`config.mk`:
```
export PLATFORM = asap7
export DESIGN_NAME = bcd_time_counter
export DESIGN_NICKNAME = d
export VERILOG_FILES = /design/src/rtl/bcd_time_counter.sv
export SDC_FILE = /design/constraint.sdc
export NUM_CORES = 1
export LEC_CHECK = 0
export BUFFER_PORTS_ARGS = -buffer_cell BUFx2_ASAP7_75t_R
export CAP_MARGIN = 10
export CORE_ASPECT_RATIO = 1.25
export CORE_MARGIN = 0.5
export CORE_UTILIZATION = 50
export CORNER = BC
export CTS_CLUSTER_SIZE = 28
export DETAILED_ROUTE_END_ITERATION = 10
export GPL_ROUTABILITY_DRIVEN = 0
export GPL_TIMING_DRIVEN = 0
export PLACE_DENSITY = 0.77
export RECOVER_POWER = 100
export SLEW_MARGIN = 20
export SYNTH_ARGS = -nofsm -noshare
export SYNTH_HDL_FRONTEND = slang
export SYNTH_SLANG_ARGS = --single-unit
```
`constraint.sdc`:
```
# times in ps, capacitances in fF
create_clock -name clk_i -period 216 [get_ports clk_i]
set_input_delay 54 -clock clk_i [delete_from_list [all_inputs] [get_ports clk_i]]
set_output_delay 54 -clock clk_i [all_outputs]
set_load 10 [all_outputs]
```
`src/rtl/bcd_time_counter.sv`:
```
// Time-of-day register stage: BCD HH:MM (24 h) with a seconds counter, set modes
// and a one-cycle alarm pulse on a minute rollover that matches the alarm time.
module bcd_time_counter #(
  parameter int SEC_PER_MIN = 60
) (
  input  logic        clk_i,
  input  logic        rst_i,
  input  logic        tick_i,
  input  logic        mode_btn_i,
  input  logic        inc_btn_i,
  input  logic        alarm_en_i,
  input  logic [15:0] alarm_bcd_i,
  output logic [15:0] time_bcd_o,
  output logic [5:0]  sec_cnt_o,
  output logic [1:0]  mode_o,
  output logic        min_pulse_o,
  output logic        alarm_hit_o
);

  localparam logic [1:0] MODE_RUN     = 2'b00;
  localparam logic [1:0] MODE_SET_HR  = 2'b01;
  localparam logic [1:0] MODE_SET_MIN = 2'b10;

  localparam logic [5:0] SEC_LAST = 6'(SEC_PER_MIN - 1);

  logic [1:0]  mode_q,     mode_d;
  logic [7:0]  hours_q,    hours_d;
  logic [7:0]  minutes_q,  minutes_d;
  logic [5:0]  sec_q,      sec_d;
  logic        minPulse_q, minPulse_d;
  logic        alarmHit_q, alarmHit_d;

  logic [8:0]  minInc;
  logic [7:0]  hrInc;
  logic [8:0]  minWrap;
  logic [7:0]  hrWrap;
  logic [15:0] rolledTime;
  logic        alarmValid;

  // 4-bit ripple-carry adder built from explicit full-adder stages
  function automatic logic [4:0] rippleAdd4(input logic [3:0] a, input logic [3:0] b,
                                           input logic cin);
    logic       c;
    logic [3:0] s;
    c = cin;
    s = 4'd0;
    for (int i = 0; i < 4; i++) begin
      s[i] = a[i] ^ b[i] ^ c;
      c    = (a[i] & b[i]) | (a[i] & c) | (b[i] & c);
    end
    return {c, s};
  endfunction

  // One BCD digit: adds cin and wraps to zero past maxDigit, returning {carry, digit}
  function automatic logic [4:0] bcdDigitInc(input logic [3:0] d, input logic cin,
                                            input logic [3:0] maxDigit);
    logic [4:0] sum;
    sum = rippleAdd4(d, 4'd0, cin);
    if (cin && (d == maxDigit)) begin
      return {1'b1, 4'd0};
    end
    return {1'b0, sum[3:0]};
  endfunction

  function automatic logic [8:0] minutesInc(input logic [7:0] m, input logic cin);
    logic [4:0] ones;
    logic [4:0] tens;
    ones = bcdDigitInc(m[3:0], cin, 4'd9);
    tens = bcdDigitInc(m[7:4], ones[4], 4'd5);
    return {tens[4], tens[3:0], ones[3:0]};
  endfunction

  // Hours wrap at 23 rather than at a digit boundary, so the tens digit never carries
  function automatic logic [7:0] hoursInc(input logic [7:0] h, input logic cin);
    logic [4:0] ones;
    logic [4:0] tens;
    if (cin && (h == 8'h23)) begin
      return 8'h00;
    end
    ones = bcdDigitInc(h[3:0], cin, 4'd9);
    tens = bcdDigitInc(h[7:4], ones[4], 4'd9);
    return {tens[3:0], ones[3:0]};
  endfunction

  function automatic logic isValidTime(input logic [15:0] t);
    logic ok;
    ok = (t[3:0] <= 4'd9) && (t[7:4] <= 4'd5) && (t[11:8] <= 4'd9) && (t[15:12] <= 4'd2);
    if (t[15:12] == 4'd2) begin
      ok = ok && (t[11:8] <= 4'd3);
    end
    return ok;
  endfunction

  always_comb begin
    minInc     = minutesInc(minutes_q, 1'b1);
    hrInc      = hoursInc(hours_q, minInc[8]);
    minWrap    = minutesInc(minutes_q, 1'b1);
    hrWrap     = hoursInc(hours_q, 1'b1);
    rolledTime = {hrInc, minInc[7:0]};
    alarmValid = isValidTime(alarm_bcd_i);
  end

  always_comb begin
    mode_d     = mode_q;
    hours_d    = hours_q;
    minutes_d  = minutes_q;
    sec_d      = sec_q;
    minPulse_d = 1'b0;
    alarmHit_d = 1'b0;

    case (mode_q)
      MODE_RUN: begin
        if (tick_i) begin
          if (sec_q == SEC_LAST) begin
            sec_d      = 6'd0;
            minutes_d  = minInc[7:0];
            hours_d    = hrInc;
            minPulse_d = 1'b1;
            alarmHit_d = alarm_en_i && alarmValid && (rolledTime == alarm_bcd_i);
          end else begin
            sec_d = sec_q + 6'd1;
          end
        end
        // A simultaneous mode press still lets the tick's carry and pulses land
        if (mode_btn_i) begin
          mode_d = MODE_SET_HR;
          sec_d  = 6'd0;
        end
      end

      MODE_SET_HR: begin
        sec_d = 6'd0;
        if (mode_btn_i) begin
          mode_d = MODE_SET_MIN;
        end else if (inc_btn_i) begin
          hours_d = hrWrap;
        end
      end

      MODE_SET_MIN: begin
        sec_d = 6'd0;
        if (mode_btn_i) begin
          mode_d = MODE_RUN;
        end else if (inc_btn_i) begin
          minutes_d = minWrap[7:0];
        end
      end

      default: begin
        mode_d = MODE_RUN;
      end
    endcase
  end

  always_ff @(posedge clk_i) begin
    if (rst_i) begin
      mode_q     <= MODE_RUN;
      hours_q    <= 8'h00;
      minutes_q  <= 8'h00;
      sec_q      <= 6'd0;
      minPulse_q <= 1'b0;
      alarmHit_q <= 1'b0;
    end else begin
      mode_q     <= mode_d;
      hours_q    <= hours_d;
      minutes_q  <= minutes_d;
      sec_q      <= sec_d;
      minPulse_q <= minPulse_d;
      alarmHit_q <= alarmHit_d;
    end
  end

  assign time_bcd_o  = {hours_q, minutes_q};
  assign sec_cnt_o   = sec_q;
  assign mode_o      = mode_q;
  assign min_pulse_o = minPulse_q;
  assign alarm_hit_o = alarmHit_q;

endmodule

```
==> results by group, run 1 <==
Timing
  – Worst-margin pin slew: slightly above 40 ps
  – Slew Limit Headroom: approximately 87%
  – Setup violators final: 2
  – Count of pins over their slew limit: 0
  – Fmax: around 4.3 GHz
  – Setup WS post-layout: -16.7 ps
  – Hold_ws: between 20 and 30 ps
  – Clock skew after layout: between 4 and 5 ps
  – Hold Vio Cnt, Final: 0
  – Setup tns final: -17.5 ps
  – RSZ-0062 raised after global routing: true
  – Min cycle time layout: between 200 and 250 ps
  – Final period util: 108%

Place
  – Placed Cells: 380
  – Post-DP HPWL: 505 um
  – # port buffers: 45

Detailed routing
  – WL/cell: approximately 1.6 um
  – Final WL: roughly 660 um
  – Via density per instance: 6.74
  – DR iter-0 viols: 25
  – Routed M2 length: ~250 um
  – M3 Wirelength: roughly 350 um
  – Wire length on M4: between 40 and 50 um
  – DRC Markers: 0
  – Drt first pass iters: 4
  – Vias: 2,738
  – Post-DRT Antenna Nets: 0

Synthesis
  – Complex-gate fraction of the synthesized area: approximately a fifth
  – Simple-Gate Fraction of Synth Area: 32.8%
  – Distinct cells, synth: roughly 40
  – Netlist Area Pre-Place: between 30 and 40 um^2
  – Async SR Flop Fraction: 0%
  – Combinational family with the most area after synthesis: simple AND/OR/NAND/NOR gates
  – XOR/XNOR Fraction of Synth Area: 12.5%
  – Register area share after synthesis: 22.8%
  – Avg Inst Size Synth: between 0.1 and 0.15 um^2
  – Adder-Cell Fraction of Synth Area: 0%
  – Predominant post-synthesis flop cell: DFFHQNx1
  – Seq cells post-synth: 26
  – Synthesis Warnings: 1
  – Post-Synthesis Cells: ~270
  – Syn Nets: just under 300

Clock network
  – CTS tree: built
  – CTS Buffer Depth: 2
  – CTS H-Tree Depth: 1
  – Clk sink count: 26
  – Skew-Pair Late Insertion Delay: slightly below 40 ps
  – Clock root cell: BUFx2
  – Clk pin slew, worst setup/hold paths: about 35 ps
  – Cts bufs inserted: 3

Pwr
  – Pwr dens: around 9000 nW/um^2
  – Gate power share: 25.1%
  – Int Power: around 260 uW
  – Switching share of total power: between 20% and 30%
  – Worst VDD drop: approximately 2300 uV
  – Sequential power share: approximately half
  – Clock share of power: 24.1%
  – P_sw: 107 uW
  – Leakage: 30.6 nW

Critical path
  – Crit path kind: reg2reg
  – Reg-to-reg slack, setup: -17 ps
  – Critical Path Fanout Max: 5
  – Worst setup SP type: register
  – Largest stage delay, worst path: 44 ps
  – Crit-path cells: BUFx6f -> INVx6 -> OR4x2 -> OR2x2 -> OA33x2 -> OA21x2 -> XOR2x2 -> AND5x2
  – CP endpoint kind: register
  – CP arrival: 265 ps
  – CP required: roughly 250 ps
  – Cell depth of the worst flop-to-flop path: 8
  – Slowest CP cell: DFFHQNx1

Final layout
  – Most common cell after layout, fill and taps aside: BUFx2
  – Final nets: between 300 and 400
  – Area delta synth->final: 24.6%
  – Share of cells above drive strength 1: a little over half
  – Commonest non-fill, non-tap cells in the layout: BUFx2, BUFx3, DFFHQNx1, INVx1, AO21x1
  – Layout Utilization: 64.3%
  – Fin cells: slightly above 400
  – Antenna diodes: 0

Floorplanning
  – Die Height: 10.1 um
  – Total die area: 84.0 um^2
  – Number of cell rows: 33
  – # IOs: 48
  – Core area: 64.5 um^2
  – Initial core utilization: between 50% and 60%
  – Die X: slightly above 8 um

Min path
  – HP Class: in2reg
  – Worst hold stages: 2

Status
  – Failing checks: setup timing
  – Status: complete, but fails checks

GRT
  – Gr ovfl total: 0
  – Largest net degree at the start of global routing: 15
  – Gr usage total: about a tenth
  – First-pass GRT wire length: between 1 and 1.5 mm
  – Vias in the first global route: about 2,500

Flow run
  – Max-Cap Viols: 0
## power by group through the flow
stage	Sequential, mW	Clock, mW	Combinational (mW)
2_1_floorplan	0.193	0	0.0687
3_3_place_gp	0.193	0	0.0875
3_5_place_dp	0.193	0	0.0879
4_1_cts	0.186	0.0889	0.0889
5_1_grt	0.186	0.0914	0.0953
6_report	0.186	0.0881	0.0920
## cell type report
type | instances | area (um^2)
repair buffers | 67 | 5.38
inverters | 37 | 2.23
well taps | 66 | 1.92
flip-flops and latches | 26 | 7.64
multi-input cells | 191 | 22.2
clock buffers | 4 | 0.335
fillers | 364 | 23.0
plain buffers | 15 | 1.74
## timing repair
item | in CTS | in global routing
setup buffers | 6 | 16
hold buffers | 0 | 0
resized for setup | 3 | 5
setup endpoints to repair | 4 | 6
pin swaps | 2 | 7
## final timing paths
path / to / startpoint
max: alarm_hit_o$_SDFF_PP0_ / minutes_q[1]$_SDFFE_PP0P_
min: minutes_q[2]$_SDFFE_PP0P_ / rst_i
min reg2reg: sec_cnt_o[1]$_SDFFE_PP0P_ / sec_cnt_o[1]$_SDFFE_PP0P_
max reg2reg: alarm_hit_o$_SDFF_PP0_ / minutes_q[1]$_SDFFE_PP0P_
## metrics by stage
step / instance area, um^2 / worst slack [ps] / power, mW
6_report: 41.5 / -16.7 / 0.366
5_1_grt: 41.5 / -22.1 / 0.373
4_1_cts: 39.9 / -18.5 / 0.364
3_5_place_dp: 38.9 / -25.5 / 0.281
3_3_place_gp: 38.9 / -24.3 / 0.280
2_1_floorplan: 33.7 / -22.3 / 0.261
## cells in the mapped netlist (4+ instances only)
library cell | instances | share of area (%)
AND4x1 | 5 | 1.5
OA211x2 | 5 | 1.8
XNOR2x2 | 14 | 6.7
OR4x1 | 13 | 4.0
OR3x1 | 17 | 4.5
XOR2x2 | 12 | 5.8
AND3x1 | 14 | 3.7
OA21x2 | 11 | 3.4
INVx1 | 25 | 3.3
AOI21x1 | 6 | 2.1
BUFx2 | 6 | 1.3
AND5x2 | 5 | 4.4
BUFx3 | 5 | 1.3
NOR2x1 | 10 | 2.6
INVx2 | 5 | 0.88
AO21x1 | 19 | 5.0
OR2x2 | 4 | 1.1
AND2x2 | 14 | 3.7
NAND2x1 | 11 | 2.9
DFFHQNx1 | 26 | 23
AOI211x1 | 4 | 2.1
## critical path, delay by kind of cell, from the launching register on
kind / cells / cell delay, ps
xor+xnor: 1 / 26
flops: 1 / 44
buf+inv: 2 / 22
simple gates: 3 / 90
compound gates: 2 / 42
## metal layers
| layer | vias up | GRT usage [%] | share of wire, % |
|---|---|---|---|
| M1 | 1090 | - | - |
| M2 | 1471 | 21.0 | 38 |
| M3 | 145 | 22.1 | 53 |
| M4 | 32 | 1.61 | 6.5 |
| M5 | 0 | 2.39 | 2.6 |
| M6 | 0 | 0 | 0 |
| M7 | - | 0 | 0 |
## registers in the layout, indices dropped and copies added (netlist names)
register	flops
minutes_q	8
mode_o	2
min_pulse_o	1
alarm_hit_o	1
sec_cnt_o	6
hours_q	8
## kinds of logic (layout without fill, tap and decap cells)
logic type / Yosys count / count (layout)
simple gates: 104 / 104
compound gates: 61 / 61
buf+inv: 52 / 123
xor+xnor: 26 / 26
flops: 26 / 26
Power figures use the tool's default switching activity.
==> run 2: changes to the inputs <==
CELL_PAD_IN_SITES_DETAIL_PLACEMENT = 1   (was unset)
CELL_PAD_IN_SITES_GLOBAL_PLACEMENT = 2   (was unset)
CORE_UTILIZATION = 33   (was 50)
PLACE_DENSITY = unset   (was 0.77)
PLACE_DENSITY_LB_ADDON = 0.1   (was unset)
SKIP_LAST_GASP = 1   (was unset)
==> run 2 against run 1 <==
The run still ends with setup timing unresolved. Critical path depth shrank 1. Global-route usage is 1.3 points lower. Flip-flop and latch count stayed put. Largest power group unchanged.
==> results by group, run 2 (synthesis results as in run 1) <==
Pwr
  – Worst VDD drop: 3070 uV (was 2280 uV)
  – Clock share of power: 27.8% (was 24.1%)
  – P_sw: 112 uW (was 107 uW)
  – Switching share of total power: 29.1% (was 29.2%)
  – Sequential power share: 48.1% (was 50.8%)
  – Leakage: 32.1 nW (was 30.6 nW)
  – Gate power share: 24.1% (was 25.1%)
  – Int Power: 273 uW (was 259 uW)
  – Final Total Pwr: 385 uW (was 366 uW)
  – Pwr dens: 9000 nW/um^2 (was 8820 nW/um^2)

Timing
  – Worst-margin pin slew: 40.6 ps (was 41.0 ps)
  – Slew Limit Headroom: 87.3% (was 87.2%)
  – Setup WS post-layout: -16.4 ps (was -16.7 ps)
  – Count of pins over their slew limit: 0 (unchanged)
  – Final period util: 108% (about the same)
  – Setup tns final: -16.4 ps (was -17.5 ps)
  – Clock skew after layout: 3.18 ps (was 4.72 ps)
  – Min cycle time layout: 232 ps (was 233 ps)
  – Hold Vio Cnt, Final: 0 (unchanged)
  – Fmax: 4.30 GHz (about the same)
  – Hold_ws: 27.9 ps (was 29.3 ps)
  – RSZ-0062 raised after global routing: true (unchanged)
  – Setup violators final: 1 (was 2)

GRT
  – Largest net degree at the start of global routing: 15 (unchanged)
  – Gr ovfl total: 0 (unchanged)
  – Vias in the first global route: 2,718 (was 2,529)
  – Gr usage total: 8.49% (was 9.83%)
  – First-pass GRT wire length: 1.33 mm (was 1.07 mm)

Final layout
  – Commonest non-fill, non-tap cells in the layout: BUFx2, BUFx3, INVx1, AO21x1, DFFHQNx1 (was BUFx2, BUFx3, DFFHQNx1, INVx1, AO21x1)
  – Area delta synth->final: 28.5% (was 24.6%)
  – Share of cells above drive strength 1: 54.7% (was 53.5%)
  – Antenna diodes: 0 (unchanged)
  – Final nets: 372 (was 363)
  – Post-route cell area: 42.8 um^2 (was 41.5 um^2)
  – Most common cell after layout, fill and taps aside: BUFx2 (unchanged)
  – Fin cells: 431 (was 406)

Clock network
  – Cts bufs inserted: 3 (unchanged)
  – Hold_buf cts: 0 (unchanged)
  – Clock root cell: BUFx4 (was BUFx2)
  – Clk pin slew, worst setup/hold paths: 23 ps (was 35 ps)
  – Clk sink count: 26 (unchanged)
  – Skew-Pair Late Insertion Delay: 43 ps (was 39 ps)
  – CTS H-Tree Depth: 1 (unchanged)
  – CTS tree: built (unchanged)
  – CTS Buffer Depth: 2 (unchanged)

Floorplanning
  – Die X: 9.98 um (was 8.30 um)
  – Initial core utilization: 33.8% (was 51.7%)
  – Number of cell rows: 41 (was 33)
  – Core area: 98.6 um^2 (was 64.5 um^2)
  – Total die area: 122 um^2 (was 84.0 um^2)
  – Die Height: 12.2 um (was 10.1 um)
  – # IOs: 48 (unchanged)

Detailed routing
  – Routed M2 length: 352 um (was 250 um)
  – M3 Wirelength: 398 um (was 353 um)
  – Final WL: 807 um (was 664 um)
  – DRC Markers: 0 (unchanged)
  – DR iter-0 viols: 49 (was 25)
  – Drt first pass iters: 2 (was 4)
  – Vias: 2,755 (was 2,738)
  – Post-DRT Antenna Nets: 0 (unchanged)
  – Via density per instance: 6.39 (was 6.74)
  – Wire length on M4: 38 um (was 43 um)
  – WL/cell: 1.87 um (was 1.64 um)

Critical path
  – CP endpoint kind: register (unchanged)
  – CP arrival: 269 ps (was 265 ps)
  – CP required: 252 ps (was 248 ps)
  – Crit path kind: reg2reg (unchanged)
  – Worst setup SP type: register (unchanged)
  – R2R Path Start: hours_q[3]$_SDFFE_PP0P_ (was minutes_q[1]$_SDFFE_PP0P_)
  – Critical Path Fanout Max: 5 (unchanged)
  – FF-to-FF End: alarm_hit_o$_SDFF_PP0_ (unchanged)
  – Beginning of the critical path: hours_q[3]$_SDFFE_PP0P_ (was minutes_q[1]$_SDFFE_PP0P_)
  – Cell depth of the worst flop-to-flop path: 7 (was 8)
  – Reg-to-reg slack, setup: -16 ps (was -17 ps)

Flow run
  – Max-Cap Viols: 0 (unchanged)

Place
  – Post-DP Area: 39.4 um^2 (was 38.9 um^2)
  – # port buffers: 45 (unchanged)
  – Post-DP HPWL: 595 um (was 505 um)
  – Placed Cells: 396 (was 380)

Min path
  – WHS Endpoint: minutes_q[2]$_SDFFE_PP0P_ (unchanged)
  – Worst hold stages: 2 (unchanged)
  – Worst hold start: rst_i (unchanged)
  – HP Class: in2reg (unchanged)

Status
  – Failing checks: setup timing (unchanged)
  – Status: complete, but fails checks (unchanged)
## run 2: cell types whose count changed in the layout (fill, tap and decap cells not counted), sizes merged
cell | previous run | this run
BUF | 86 | 94
AND5 | 8 | 9
## run 2: cell type report
cell class                 instances  area, um^2
multi-input combinational        192        22.4
timing repair buffer              75        6.02
sequential                        26        7.68
fill                             678        55.9
inverter                          37        2.17
clock buffer                       4       0.423
buffer                            15        1.74
tap                               82        2.39
## run 2: power groups by stage
| stage | combinational, mW | sequential, mW | clock [mW] |
|---|---|---|---|
| finish | 0.0927 | 0.185 | 0.107 |
| global route | 0.0967 | 0.185 | 0.113 |
| CTS | 0.0911 | 0.185 | 0.110 |
| detailed placement | 0.0894 | 0.193 | 0 |
| global placement | 0.0892 | 0.193 | 0 |
| floorplan | 0.0687 | 0.193 | 0 |
## run 2: per-stage QoR
stage               worst slack, ps  util, %
floorplan                     -22.3        -
global placement              -28.6     39.9
detailed placement            -28.0     39.9
CTS                           -14.0     42.2
global route                  -19.6     43.4
finish                        -16.4     43.4
## run 2: per-layer routing
| layer | share of wire (%) | vias up | track usage, % |
|---|---|---|---|
| M1 | - | 1112 | - |
| M6 | 0 | 0 | 0 |
| M5 | 2.2 | 0 | 1.85 |
| M3 | 49 | 103 | 17.7 |
| M4 | 4.7 | 27 | 1.71 |
| M2 | 44 | 1513 | 19.8 |
| M7 | 0 | - | 0 |
## run 2: repair_timing
action                                  CTS  global route
endpoints found under the setup margin    2             7
pin swaps                                 6             7
gates cloned                              1             0
gates resized for setup                   7             3
setup buffers                            17            13
## run 2: worst max path at each step
stage	end	slack, ps
after floorplan	alarm_hit_o$_SDFF_PP0_	-22
after global placement	alarm_hit_o$_SDFF_PP0_	-29
after detailed placement	alarm_hit_o$_SDFF_PP0_	-28
after CTS	alarm_hit_o$_SDFF_PP0_	-14
after global routing	alarm_hit_o$_SDFF_PP0_	-20
final	alarm_hit_o$_SDFF_PP0_	-16
## run 2: critical path, stage by stage, from the launching register on
cell and delay, ps:
DFFHQNx2 47, INVx1 18, AND5x1 38, AND4x2 29
XNOR2x2 26, AOI211x1 12, AND5x2 31, AND5x2 23
